**config.mk**
```make
export PLATFORM = ihp-sg13g2
export DESIGN_NAME = pc_stack_unit_flat
export DESIGN_NICKNAME = d
export VERILOG_FILES = /design/src/rtl/pc_stack_if.sv /design/src/rtl/pc_stack_unit.sv /design/src/flat_wrapper.sv
export SDC_FILE = /design/constraint.sdc
export NUM_CORES = 1
export LEC_CHECK = 0
export BUFFER_PORTS_ARGS = -buffer_cell sg13g2_buf_4
export CELL_PAD_IN_SITES_DETAIL_PLACEMENT = 1
export CELL_PAD_IN_SITES_GLOBAL_PLACEMENT = 2
export CORE_ASPECT_RATIO = 0.7
export CORE_MARGIN = 25
export CORE_UTILIZATION = 35
export DETAILED_ROUTE_END_ITERATION = 10
export GPL_ROUTABILITY_DRIVEN = 0
export PLACE_DENSITY_LB_ADDON = 0.1
export SLEW_MARGIN = 25
export SYNTH_ARGS = -nofsm -noshare
export SYNTH_HDL_FRONTEND = slang
export SYNTH_SLANG_ARGS = --single-unit
```
**constraint.sdc**
```tcl
create_clock -name clk -period 5.4 [get_ports clk]
set_input_delay 1.08 -clock clk [delete_from_list [all_inputs] [get_ports clk]]
set_output_delay 1.08 -clock clk [all_outputs]
set_load 0.05 [all_outputs]
```
**src/rtl/pc_stack_if.sv**
```systemverilog
// Control-unit to PC-stage bundle: next-PC controls in, PC, latched copy and stack status out.
interface pc_stack_if #(
   parameter int ADDR_W = 14,
   parameter int SP_W   = 3
);
   logic              ready_i;
   logic [2:0]        op_i;
   logic              br_taken_i;
   logic [ADDR_W-1:0] b_off_i;
   logic [ADDR_W-1:0] jump_ad_i;
   logic              pc_read_i;
   logic [ADDR_W-1:0] pc_o;
   logic [ADDR_W-1:0] out_o;
   logic [SP_W-1:0]   sp_o;
   logic              stk_ovf_o;
   logic              stk_unf_o;

   modport master (
      output ready_i, op_i, br_taken_i, b_off_i, jump_ad_i, pc_read_i,
      input  pc_o, out_o, sp_o, stk_ovf_o, stk_unf_o
   );

   modport slave (
      input  ready_i, op_i, br_taken_i, b_off_i, jump_ad_i, pc_read_i,
      output pc_o, out_o, sp_o, stk_ovf_o, stk_unf_o
   );
endinterface

```
**src/rtl/pc_stack_unit.sv**
```systemverilog
// Program counter with return-address stack, ready-based stall and read-latched PC copy.
module pc_stack_unit #(
   parameter int                ADDR_W      = 14,
   parameter int                STACK_DEPTH = 4,
   parameter logic [ADDR_W-1:0] RESET_VEC   = '0,
   parameter int                SP_W        = $clog2(STACK_DEPTH + 1)
) (
   input logic       clk,
   input logic       reset,
   pc_stack_if.slave bus
);
   localparam logic [2:0] OP_BRANCH = 3'b001;
   localparam logic [2:0] OP_JUMP   = 3'b010;
   localparam logic [2:0] OP_CALL   = 3'b011;
   localparam logic [2:0] OP_RET    = 3'b100;

   logic [ADDR_W-1:0] pc_q, pc_d;
   logic [ADDR_W-1:0] out_q, out_d;
   logic [SP_W-1:0]   sp_q, sp_d;
   logic              ovf_q, ovf_d;
   logic              unf_q, unf_d;
   logic [ADDR_W-1:0] stack_q [STACK_DEPTH];
   logic [ADDR_W-1:0] pc_inc;
   logic [ADDR_W-1:0] top_val;
   logic              push;

   assign pc_inc = pc_q + ADDR_W'(1);

   // Entry just below the occupancy pointer; compare-based mux keeps index widths exact.
   always_comb begin
      top_val = stack_q[0];
      for (int i = 0; i < STACK_DEPTH; i++) begin
         if (sp_q == SP_W'(i + 1)) top_val = stack_q[i];
      end
   end

   // Next-PC, stack pointer and sticky flag selection; everything holds when stalled.
   always_comb begin
      pc_d  = pc_q;
      sp_d  = sp_q;
      ovf_d = ovf_q;
      unf_d = unf_q;
      push  = 1'b0;
      out_d = bus.pc_read_i ? pc_q : out_q;
      if (bus.ready_i) begin
         case (bus.op_i)
            OP_BRANCH: pc_d = bus.br_taken_i ? (pc_q + bus.b_off_i) : pc_inc;
            OP_JUMP:   pc_d = bus.jump_ad_i;
            OP_CALL: begin
               pc_d = bus.jump_ad_i;
               if (sp_q == SP_W'(STACK_DEPTH)) begin
                  ovf_d = 1'b1;
               end else begin
                  push = 1'b1;
                  sp_d = sp_q + SP_W'(1);
               end
            end
            OP_RET: begin
               if (sp_q == '0) begin
                  unf_d = 1'b1;
                  pc_d  = pc_inc;
               end else begin
                  pc_d = top_val;
                  sp_d = sp_q - SP_W'(1);
               end
            end
            default:   pc_d = pc_inc;
         endcase
      end
   end

   // Architectural state register with synchronous reset.
   always_ff @(posedge clk) begin
      if (reset) begin
         pc_q  <= RESET_VEC;
         out_q <= '0;
         sp_q  <= '0;
         ovf_q <= 1'b0;
         unf_q <= 1'b0;
      end else begin
         pc_q  <= pc_d;
         out_q <= out_d;
         sp_q  <= sp_d;
         ovf_q <= ovf_d;
         unf_q <= unf_d;
      end
   end

   // Stack storage; contents are don't-care after reset since sp gates every read.
   always_ff @(posedge clk) begin
      for (int i = 0; i < STACK_DEPTH; i++) begin
         if (!reset && push && (sp_q == SP_W'(i))) stack_q[i] <= pc_inc;
      end
   end

   assign bus.pc_o      = pc_q;
   assign bus.out_o     = out_q;
   assign bus.sp_o      = sp_q;
   assign bus.stk_ovf_o = ovf_q;
   assign bus.stk_unf_o = unf_q;
endmodule
```
**src/flat_wrapper.sv**
```systemverilog
// flat-port wrapper written by rule: the top's interface ports become plain ports
module pc_stack_unit_flat 
#(
   parameter int                ADDR_W      = 14,
   parameter int                STACK_DEPTH = 4,
   parameter logic [ADDR_W-1:0] RESET_VEC   = '0,
   parameter int                SP_W        = $clog2(STACK_DEPTH + 1)
)
  (clk, reset, bus_ready_i, bus_op_i, bus_br_taken_i, bus_b_off_i, bus_jump_ad_i, bus_pc_read_i, bus_pc_o, bus_out_o, bus_sp_o, bus_stk_ovf_o, bus_stk_unf_o);
  pc_stack_if #(.ADDR_W(ADDR_W), .SP_W(SP_W)) bus_i ();
  input logic clk;
  input logic reset;
  input wire logic [$bits(bus_i.ready_i)-1:0] bus_ready_i;
  input wire logic [$bits(bus_i.op_i)-1:0] bus_op_i;
  input wire logic [$bits(bus_i.br_taken_i)-1:0] bus_br_taken_i;
  input wire logic [$bits(bus_i.b_off_i)-1:0] bus_b_off_i;
  input wire logic [$bits(bus_i.jump_ad_i)-1:0] bus_jump_ad_i;
  input wire logic [$bits(bus_i.pc_read_i)-1:0] bus_pc_read_i;
  output wire logic [$bits(bus_i.pc_o)-1:0] bus_pc_o;
  output wire logic [$bits(bus_i.out_o)-1:0] bus_out_o;
  output wire logic [$bits(bus_i.sp_o)-1:0] bus_sp_o;
  output wire logic [$bits(bus_i.stk_ovf_o)-1:0] bus_stk_ovf_o;
  output wire logic [$bits(bus_i.stk_unf_o)-1:0] bus_stk_unf_o;
  assign bus_i.ready_i = bus_ready_i;
  assign bus_i.op_i = bus_op_i;
  assign bus_i.br_taken_i = bus_br_taken_i;
  assign bus_i.b_off_i = bus_b_off_i;
  assign bus_i.jump_ad_i = bus_jump_ad_i;
  assign bus_i.pc_read_i = bus_pc_read_i;
  assign bus_pc_o = bus_i.pc_o;
  assign bus_out_o = bus_i.out_o;
  assign bus_sp_o = bus_i.sp_o;
  assign bus_stk_ovf_o = bus_i.stk_ovf_o;
  assign bus_stk_unf_o = bus_i.stk_unf_o;
  pc_stack_unit #(.ADDR_W(ADDR_W), .STACK_DEPTH(STACK_DEPTH), .RESET_VEC(RESET_VEC), .SP_W(SP_W)) u_core (.clk(clk), .reset(reset), .bus(bus_i));
endmodule
```
==> metrics.md, run 1 <==
| Metric | Value |
|---|---|
| Maximum fanout along the worst path | 6 |
| Antenna Nets Post-Route | 0 |
| GR Util All Layers | 6.49% |
| Drt drc | 0 |
| # nets final | 855 |
| Die height | ~190 microns |
| Post-Route Setup TNS | 0 ps |
| Core area | 27300 sq um |
| H-Tree Depth | 4 |
| Slowest stage delay, CP | 290 ps |
| Critical Path RT | 5560 ps |
| Tightest Pin Transition | 518 ps |
| Status | complete, but fails checks |
| Post-Synthesis Cells | ~660 |
| Die area | 48000 sq um |
| CTS tree | built |
| Max-fanout violation count | 1 |
| Final worst path period share | 50.1% |
| Number of distinct library cells after synthesis | 37 |
| Final std cells w/o fill | 824 |
| Final Skew | 2.53 ps |
| CTS Buffer Depth | 2 |
| IO Pins | 69 |
| Global-route track usage on Metal2 | 15.1% |
| Initial Utilization | 36.4% |
| Slew HR | 79.4% |
| Most frequent CP cell | a221oi_1 |
| Sink Count | 89 |
| Fill count | 1961 |
| Die Span X | between 200 and 300 microns |
| Period minus WS final | 2700 ps |
| Grt total ovfl | 0 |
| Max-Cap Viols | 0 |
| CTS resizes | 0 |
| Final Util | a little over two fifths |
| WHS Path Cells | 2 |
| Peak Freq | 0.370 GHz |
| Crit path max-delay cell type | or4_1 |
| Hold Crit Class | register to register |
| Crit end category | register |
| Hold endpoint | u_core.stack_q[2][6]$_DFFE_PP_ |
| DRT Pass-1 Iters | 4 |
| Pins over their slew limit | 0 |
| Failing checks | max-fanout violations |
| Area growth from synthesis to layout | 19.2% |
| Vias per cell | 5.79 |
| N_diodes | 0 |
| Final Setup Violations | 0 |
| Total setup buffers inserted after CTS | 0 |
| Cell Chain, Critical Path | buf_4, nand2_1, nor3_1, o21ai_1, a221oi_1, nor4_2, or4_1, a221oi_1, nor3_2, mux2_1, nand4_1 |
| Largest net degree at the start of global routing | 17 |
| Avg Cell Area, Syn | ~15 sq um |
| Final Hold Vio Count | 0 |
| Synth Register Bits | 89 |
| Synthesis Warnings | 1 |
| CTS clk-pin slew, worst paths | about 30 ps |
| R2r startpoint | u_core.bus.pc_o[2]$_SDFFE_PP0P_ |
| Num CTS Buffers | 17 |
| Critical path arrival | roughly 2900 ps |
| Iteration-0 DRC Markers | 208 |
| Root buffer cell | buf_8 |
| First-pass GRT wire length | 35700 microns |
| Clk Latency, worst-skew pair | 300 ps |
| Share of cells above drive strength 1 | 12.0% |
| Share of the synthesized area in the top cell type | 43.9% |
| Detailed Place HPWL | between 15000 and 20000 microns |
| Cts hold-fix bufs | 0 |
| Synthesized area | slightly below 10000 sq um |
| Post-synthesis sequential area ratio | 43.9% |
| WL/cell | 28.1 microns |
| Worst VDD drop | between 2 and 2.5 mV |
| Worst R2R Path Depth | 11 |
| R2r setup slk | around 3100 ps |
| HP Start | u_core.stack_q[2][6]$_DFFE_PP_ |
| I/O Buffers | 68 |
| Metal4 Use GR | 0% |
| Area contributors post-synth | dfrbpq_1 44%, o21ai_1 10%, nand2_1 6.7%, a21oi_1 5.6%, buf_16 4.1% |
| # Taps | 0 |
| Worst setup SP type | input pin |
| Crit path kind | input pin to register |
| Post-synth top area cell | dfrbpq_1 |
| Inst Count DP | 800 |
| Antenna violations before repair | 0 |
| R2R Path End | u_core.bus.pc_o[13]$_SDFFE_PP0P_ |
| GR peak layer | Metal2 |
| Top_reg_cell synth | dfrbpq_1 |
| Routed Wire Length | 23100 microns |
| RSZ-0062 raised after global routing | false |
| Metal3 usage | 11.2% |
| Via count | 4767 |
| Power Density | 152 nW/um^2 |
| Row count | 36 |
| Leakage power | between 900 and 1000 nW |
| Vias in the first global route | between 5000 and 6000 |
-- through the flow --
step                hold slack [ps]  total power [mW]  cell area (sq um)  setup slack, ps
floorplan                       260              1.09              10600             2790
global placement                272              1.14              11100             2480
detailed placement              274              1.14              11100             2430
CTS                             283              1.81              11900             2750
global route                    297              1.86              11900             2540
finish                          280              1.80              11900             2700
-- layout by cell type (no fill, tap or decap), types with 9 or more instances in the layout --
cell type    n
o21ai_1    115
nand2_1     92
dfrbpq_1    89
tiehi       89
buf_4       68
a21oi_1     61
buf_1       52
nor2_1      41
inv_1       28
xnor2_1     25
nand2b_1    23
a221oi_1    21
buf_16      16
nand3_1     15
nor3_1      14
a22oi_1     13
xor2_1      10
nor2b_1      9
-- layout make-up --
type                    instances  area [sq um]  area share [%]
clock buffers                  17           749            6.32
inverters                      23           129            1.09
clock inverters                 7          38.1           0.321
flip-flops and latches         89          4360            36.8
multi-input cells             479          4570            38.5
tie cells                      89           646            5.45
repair buffers                120          1360            11.5
-- power by group --
group          internal, mW  switching, mW
combinational        0.0688          0.112
sequential            0.933         0.0165
clock                 0.447          0.219
-- worst max-delay path, delay by kind of cell --
| family | cells | cell delay, ps |
|---|---|---|
| muxes | 1 | 140 |
| and+or+nand+nor | 6 | 900 |
| buffers and inverters | 1 | 80 |
| AOI/OAI and AO/OA | 3 | 670 |
-- state kept, by name, indices dropped and copies added, names as in the netlist --
signal                cells
u_core.bus.sp_o           3
u_core.bus.out_o         14
u_core.stack_q           56
u_core.bus.stk_ovf_o      1
u_core.bus.stk_unf_o      1
u_core.bus.pc_o          14
-- logic make-up (layout without fill, tap and decap cells) --
family                    after synthesis  count (layout)  share of synthesized area, %
and+or+nand+nor                       230             230                          19.7
AOI/OAI and AO/OA                     213             213                          20.9
DFF                                    89              89                          43.9
buffers and inverters                  86             167                          10.1
xor gates and xnor gates               35              35                          5.11
other                                   1              89                        0.0730
muxes                                   1               1                         0.182
-- synthesized netlist by cell type (9+ instances only) --
master and n:
a221oi_1 21, buf_16 9, nand2_1 92, inv_1 21, nand3_1 15, a22oi_1 13
nor2_1 41, xnor2_1 25, nand2b_1 23, o21ai_1 115, dfrbpq_1 89, buf_1 46
nor2b_1 9, a21oi_1 61, nor3_1 14, xor2_1 10
-- worst max path at each step --
| stage | start | end | slack (ps) |
|---|---|---|---|
| detailed placement | bus_b_off_i[0] | u_core.bus.pc_o[13]$_SDFFE_PP0P_ | 2430 |
| global placement | bus_b_off_i[0] | u_core.bus.pc_o[13]$_SDFFE_PP0P_ | 2480 |
| floorplan | bus_b_off_i[5] | u_core.bus.pc_o[13]$_SDFFE_PP0P_ | 2790 |
| global route | bus_b_off_i[0] | u_core.bus.pc_o[13]$_SDFFE_PP0P_ | 2540 |
| CTS | bus_b_off_i[0] | u_core.bus.pc_o[13]$_SDFFE_PP0P_ | 2750 |
| finish | bus_b_off_i[0] | u_core.bus.pc_o[13]$_SDFFE_PP0P_ | 2700 |
-- per-layer routing --
metal / vias up / wire length (microns)
Metal5: - / 0
Metal4: 0 / 191
Metal3: 35 / 10700
Metal2: 2180 / 12200
Metal1: 2552 / -
Note: power is estimated with default switching activity, not from simulation.
==> run 2, diff against run 1 <==
Clock period 5.4 ns to 2.5 ns, I/O delays scaled along.
==> metrics.md, run 2 (same netlist as run 1, synthesis figures left out) <==
| Metric | Value |
|---|---|
| Status | complete, but fails checks |
| Failing checks | max-fanout violations |
| Multi-input logic area | 4570 sq um (unchanged) |
| Hold Slack | 285 ps (+5.14 ps) |
| Dpl ws | 139 ps (-2290 ps) |
| Row count | 36 (unchanged) |
| Die area | 48000 sq um (unchanged) |
| Net Sw Frac | 19.3% (-0.068 points) |
| Cts hold-fix bufs | 0 (unchanged) |
| Core area | 27300 sq um (unchanged) |
| Sink Count | 89 (unchanged) |
| Period minus WS final | 2060 ps |
| Clk Latency, worst-skew pair | 310 ps (about the same) |
| Hold endpoint | u_core.stack_q[2][9]$_DFFE_PP_ |
| Share of cells above drive strength 1 | 12.4% (+0.34 points) |
| Final worst path period share | 82.5% |
| Setup ws final | 437 ps (-2260 ps) |
| Antenna violations before repair | 0 (unchanged) |
| Sw power | 0.748 mW (+120%) |
| Max-fanout violation count | 1 (unchanged) |
| Iteration-0 DRC Markers | 194 (-6.7%) |
| Post-Route Setup TNS | 0 ps (unchanged) |
| GR Util All Layers | 6.77% (+0.28 points) |
| Int Pwr | 3.13 mW (+120%) |
| Reg area | 4360 sq um (unchanged) |
| CTS tree | built |
| Slew HR | 82.5% (+3.1 points) |
| DRT Pass-1 Iters | 4 (unchanged) |
| Critical path arrival | 2230 ps (-640 ps) |
| Top reg by flops | u_core.stack_q |
| Worst VDD drop | 3.83 mV (+73%) |
| CTS Buffer Depth | 2 (unchanged) |
| Crit path buffers/inverters | 0 (-1) |
| Most common cell after layout, fill and taps aside | o21ai_1 |
| Worst setup SP type | register |
| R2R Path End | u_core.bus.pc_o[13]$_SDFFE_PP0P_ |
| Design area | 11900 sq um (+0.72%) |
| Final Setup Violations | 0 (unchanged) |
| Grt total ovfl | 0 (unchanged) |
| Comb pwr share | 10.2% (about the same) |
| Seq pwr share | 52.8% (about the same) |
| Worst R2R Path Depth | 10 (-1) |
| R2r setup slk | 440 ps (-2690 ps) |
| N_diodes | 0 (unchanged) |
| Clock power frac | 37.0% (about the same) |
| Largest net degree at the start of global routing | 17 (unchanged) |
| # nets final | 865 (+1.2%) |
| First-pass GRT wire length | 37100 microns (+3.7%) |
| Vias per cell | 5.77 (-0.20%) |
| HP Start | u_core.stack_q[2][9]$_DFFE_PP_ |
| Total setup buffers inserted after CTS | 0 (unchanged) |
| Slowest stage delay, CP | 290 ps (about the same) |
| Detailed Place HPWL | 19300 microns (+3.6%) |
| Crit path kind | register to register |
| Peak Freq | 0.485 GHz |
| Cell Chain, Critical Path | nand2_1, nor3_1, o21ai_1, a221oi_1, nor4_2, or4_1, a221oi_1, nor3_2, mux2_1, nand4_1 |
| R2r startpoint | u_core.bus.pc_o[0]$_SDFFE_PP0P_ |
| Leading cell types in the layout, fill and taps excluded | 115 x o21ai_1, 92 x nand2_1, 89 x dfrbpq_1, 89 x tiehi, 69 x buf_4 |
| Vias in the first global route | 5400 (+3.5%) |
| Largest register FFs | 56 (unchanged) |
| Crit path max-delay cell type | or4_1 |
| I/O Buffers | 68 (unchanged) |
| Via count | 4815 (+1.0%) |
| IO Pins | 69 (unchanged) |
| CTS clk-pin slew, worst paths | 30 ps (about the same) |
| Antenna Nets Post-Route | 0 (unchanged) |
| Routed Wire Length | 23600 microns (+2.0%) |
| Cell family with most CP delay | simple AND/OR/NAND/NOR gates |
| Pins over their slew limit | 0 (unchanged) |
| Root buffer cell | buf_8 |
| Final Hold Vio Count | 0 (unchanged) |
| # Taps | 0 (unchanged) |
| Drt drc | 0 (unchanged) |
| Area growth from synthesis to layout | 20.1% |
| H-Tree Depth | 4 (unchanged) |
| WL/cell | 28.3 microns (+0.79%) |
| Num CTS Buffers | 17 (unchanged) |
| Placed cell areas | 11200 sq um (+0.77%) |
| RSZ-0062 raised after global routing | false |
| Fill count | 1948 (-0.66%) |
| Leakage power | 949 nW (-0.35%) |
| Final Skew | 7.57 ps (+5.04 ps) |
| Power Density | 325 nW/um^2 (+110%) |
| Pwr Total | 3.88 mW (+120%) |
| Die Span X | 251 microns (unchanged) |
| Die height | 191 microns (unchanged) |
| Tightest Pin Transition | 439 ps (-78.6 ps) |
| Max-Cap Viols | 0 (unchanged) |
| Critical Path RT | 2670 ps (-2890 ps) |
| Most frequent CP cell | a221oi_1 |
| CTS resizes | 0 (unchanged) |
| Maximum fanout along the worst path | 8 (+2) |
| WHS Path Cells | 2 (unchanged) |
| Hold Crit Class | register to register |
| Crit end category | register |
| Initial Utilization | 36.4% (unchanged) |
[run 2: power groups by stage]
stage / Sequential [mW] / Combinational (mW) / Clock, mW
after global routing: 2.06 / 0.444 / 1.53
final: 2.05 / 0.396 / 1.43
after floorplan: 2.10 / 0.262 / 0
after global placement: 2.07 / 0.388 / 0
after CTS: 2.05 / 0.400 / 1.47
after detailed placement: 2.07 / 0.398 / 0
[run 2: cell type report]
class	instances	share of cell area, %
inverter	23	1.08
clock inverter	7	0.319
clock buffer	17	6.28
multi-input combinational	479	38.3
timing repair buffer	130	12.1
tie	89	5.41
sequential	89	36.5
[run 2: worst max-delay path by stage]
stage	from	end	slack [ps]	cells past startpoint
global placement	bus_b_off_i[0]	u_core.bus.pc_o[13]$_SDFFE_PP0P_	180	11
CTS	u_core.bus.pc_o[0]$_SDFFE_PP0P_	u_core.bus.pc_o[13]$_SDFFE_PP0P_	410	10
finish	u_core.bus.pc_o[0]$_SDFFE_PP0P_	u_core.bus.pc_o[13]$_SDFFE_PP0P_	440	10
detailed placement	bus_b_off_i[0]	u_core.bus.pc_o[13]$_SDFFE_PP0P_	140	11
global route	u_core.bus.pc_o[0]$_SDFFE_PP0P_	u_core.bus.pc_o[13]$_SDFFE_PP0P_	220	10
floorplan	bus_b_off_i[5]	u_core.bus.pc_o[13]$_SDFFE_PP0P_	470	11
[run 2: per-layer routing]
metal	up-vias	routed length [microns]	GRT usage (%)
Metal1	2582	-	-
Metal2	2209	12300	15.7
Metal3	24	11100	11.7
Metal4	0	187	0
Metal5	-	0	0
[run 2: tightest hold or removal path: stages, from the launching register on]
cell and delay (ps):
dfrbpq_1 170, nand2_1 40, o21ai_1 40
[run 2: per-stage QoR]
| step | instances | util [%] |
|---|---|---|
| 2_1_floorplan | 743 | - |
| 3_3_place_gp | 810 | 40.8 |
| 3_5_place_dp | 810 | 40.8 |
| 4_1_cts | 834 | 43.7 |
| 5_1_grt | 834 | 43.7 |
| 6_report | 834 | 43.7 |
==> run 3, diff against run 2 <==
Clock period 2.5 ns to 2.05 ns, I/O delays scaled along.
==> metrics.md, run 3 (same netlist as run 1, synthesis figures left out) <==
| Metric | Value |
|---|---|
| Fill count | 1948 (unchanged) |
| Clk Latency, worst-skew pair | 300 ps (about the same) |
| Setup crit start | u_core.bus.pc_o[5]$_SDFFE_PP0P_ |
| Grt total ovfl | 0 (unchanged) |
| I/O Buffers | 68 (unchanged) |
| Final Skew | 4.32 ps (-3.25 ps) |
| Power Density | 390 nW/um^2 (+20%) |
| N_diodes | 0 (unchanged) |
| Worst VDD drop | 5.68 mV (+48%) |
| Vias per cell | 5.67 (-1.8%) |
| Final Setup Violations | 0 (unchanged) |
| Leakage power | 930 nW (-1.9%) |
| Antenna violations before repair | 0 (unchanged) |
| Sink Count | 89 (unchanged) |
| Detailed Place HPWL | 19400 microns (+0.69%) |
| Period minus WS final | 1880 ps (-181 ps) |
| Crit end category | register |
| Die Span X | 251 microns (unchanged) |
| CTS Buffer Depth | 2 (unchanged) |
| DRT Pass-1 Iters | 4 (unchanged) |
| # nets final | 898 (+3.8%) |
| Die height | 191 microns (unchanged) |
| Max-Cap Viols | 0 (unchanged) |
| Most common cell after layout, fill and taps aside | o21ai_1 |
| First-pass GRT wire length | 36900 microns (-0.56%) |
| Worst setup SP type | register |
| Pins over their slew limit | 0 (unchanged) |
| Vias in the first global route | 5295 (-1.9%) |
| Tightest Pin Transition | 360 ps (-79.2 ps) |
| Largest register FFs | 56 (unchanged) |
| Status | complete, but fails checks |
| CTS clk-pin slew, worst paths | 30 ps (about the same) |
| # Taps | 0 (unchanged) |
| Top reg by flops | u_core.stack_q |
| Routed Wire Length | 24000 microns (+1.7%) |
| Slew HR | 85.6% (+3.2 points) |
| Failing checks | max-fanout violations |
| Maximum fanout along the worst path | 6 (-2) |
| R2r setup slk | 170 ps (-270 ps) |
| Hold endpoint | u_core.stack_q[1][1]$_DFFE_PP_ |
| Worst R2R Path Depth | 10 (unchanged) |
| IO Pins | 69 (unchanged) |
| Iteration-0 DRC Markers | 205 (+5.7%) |
| Crit path kind | register to register |
| Max-fanout violation count | 1 (unchanged) |
| HP Start | u_core.stack_q[1][1]$_DFFE_PP_ |
| Area growth from synthesis to layout | 22.6% |
| Critical Path RT | 2220 ps (-450 ps) |
| R2r startpoint | u_core.bus.pc_o[5]$_SDFFE_PP0P_ |
| CTS tree | built |
| RSZ-0062 raised after global routing | false |
| Cts hold-fix bufs | 0 (unchanged) |
| Num CTS Buffers | 17 (unchanged) |
| Via count | 4917 (+2.1%) |
| Final std cells w/o fill | 867 (+4.0%) |
| Drt drc | 0 (unchanged) |
| Initial Utilization | 36.4% (unchanged) |
| Critical path arrival | 2050 ps (-180 ps) |
| R2R Path End | u_core.bus.pc_o[13]$_SDFFE_PP0P_ |
| Root buffer cell | buf_8 |
| Peak Freq | 0.531 GHz (+9.6%) |
| Die area | 48000 sq um (unchanged) |
| Share of cells above drive strength 1 | 12.5% (+0.11 points) |
| WL/cell | 27.7 microns (-2.2%) |
| Placed cell areas | 11400 sq um (+2.1%) |
| Core area | 27300 sq um (unchanged) |
| Antenna Nets Post-Route | 0 (unchanged) |
| Final Hold Vio Count | 0 (unchanged) |
| GR Util All Layers | 6.73% (-0.042 points) |
| Leading cell types in the layout, fill and taps excluded | 115 x o21ai_1, 91 x nand2_1, 89 x buf_1, 89 x tiehi, 88 x dfrbpq_1 |
| Largest net degree at the start of global routing | 17 (unchanged) |
| Inst Count DP | 843 (+4.1%) |
| Row count | 36 (unchanged) |
| WHS Path Cells | 2 (unchanged) |
| Design area | 12200 sq um (+2.1%) |
| Final worst path period share | 91.8% (+9.3 points) |
| H-Tree Depth | 4 (unchanged) |
| Hold Crit Class | register to register |
[run 3: changes by cell type in the layout (fill, tap and decap cells not counted), sizes merged]
cell and delta:
buf +33
[run 3: final cells by class]
class	instances	area [sq um]	share of cell area (%)
Clock inverter	7	38.1	0.313
Tie cell	89	646	5.30
Clock buffer	17	749	6.15
Inverter	23	129	1.06
Multi-Input combinational cell	479	4580	37.6
Sequential cell	89	4360	35.8
Timing Repair Buffer	163	1690	13.8
[run 3: routing by layer]
metal / wire (microns) / track usage (%) / part of all wire, % / vias up
Metal5: 0 / 0 / 0 / -
Metal4: 194 / 0 / 0.81 / 0
Metal3: 11200 / 11.6 / 47 / 38
Metal2: 12600 / 15.7 / 52 / 2232
Metal1: - / - / - / 2647
[run 3: through the flow]
step	utilization, %	worst slack (ps)	TNS (ps)	hold slack (ps)	power [mW]
after floorplan	-	42.3	0	260	2.87
after global placement	41.7	-56.9	-81.7	273	3.01
after detailed placement	41.7	-116	-201	277	3.02
after CTS	44.6	94.0	0	283	4.81
after global routing	44.7	4.65	0	284	4.94
final	44.7	168	0	281	4.76
[run 3: critical path: stages, from the launching register on]
cell      delay [ps]
dfrbpq_1         250
xnor2_1          170
nor4_2           140
o21ai_1          140
a221oi_1         220
nor4_2            80
or4_1            240
a221oi_1         170
nor3_2           100
mux2_1           150
nand4_1          100
[run 3: power by group]
| part | switching (mW) | internal (mW) | total [mW] |
|---|---|---|---|
| Combinational | 0.306 | 0.193 | 0.499 |
| Clock | 0.580 | 1.18 | 1.76 |
| Sequential | 0.0408 | 2.46 | 2.50 |
| Total | 0.927 | 3.83 | 4.76 |
[run 3: timing repair]
item | in CTS | in global routing
setup endpoints to repair | 0 | 2
resized for setup | 0 | 3
setup buffers | 0 | 0
[run 3: worst max-delay path by stage]
stage / to / slack, ps / cells after the start
after floorplan: u_core.bus.pc_o[13]$_SDFFE_PP0P_ / 40 / 12
after global placement: u_core.bus.pc_o[13]$_SDFFE_PP0P_ / -60 / 12
after detailed placement: u_core.bus.pc_o[13]$_SDFFE_PP0P_ / -120 / 13
after CTS: u_core.bus.pc_o[13]$_SDFFE_PP0P_ / 90 / 12
after global routing: u_core.bus.pc_o[13]$_SDFFE_PP0P_ / 5 / 10
final: u_core.bus.pc_o[13]$_SDFFE_PP0P_ / 170 / 10
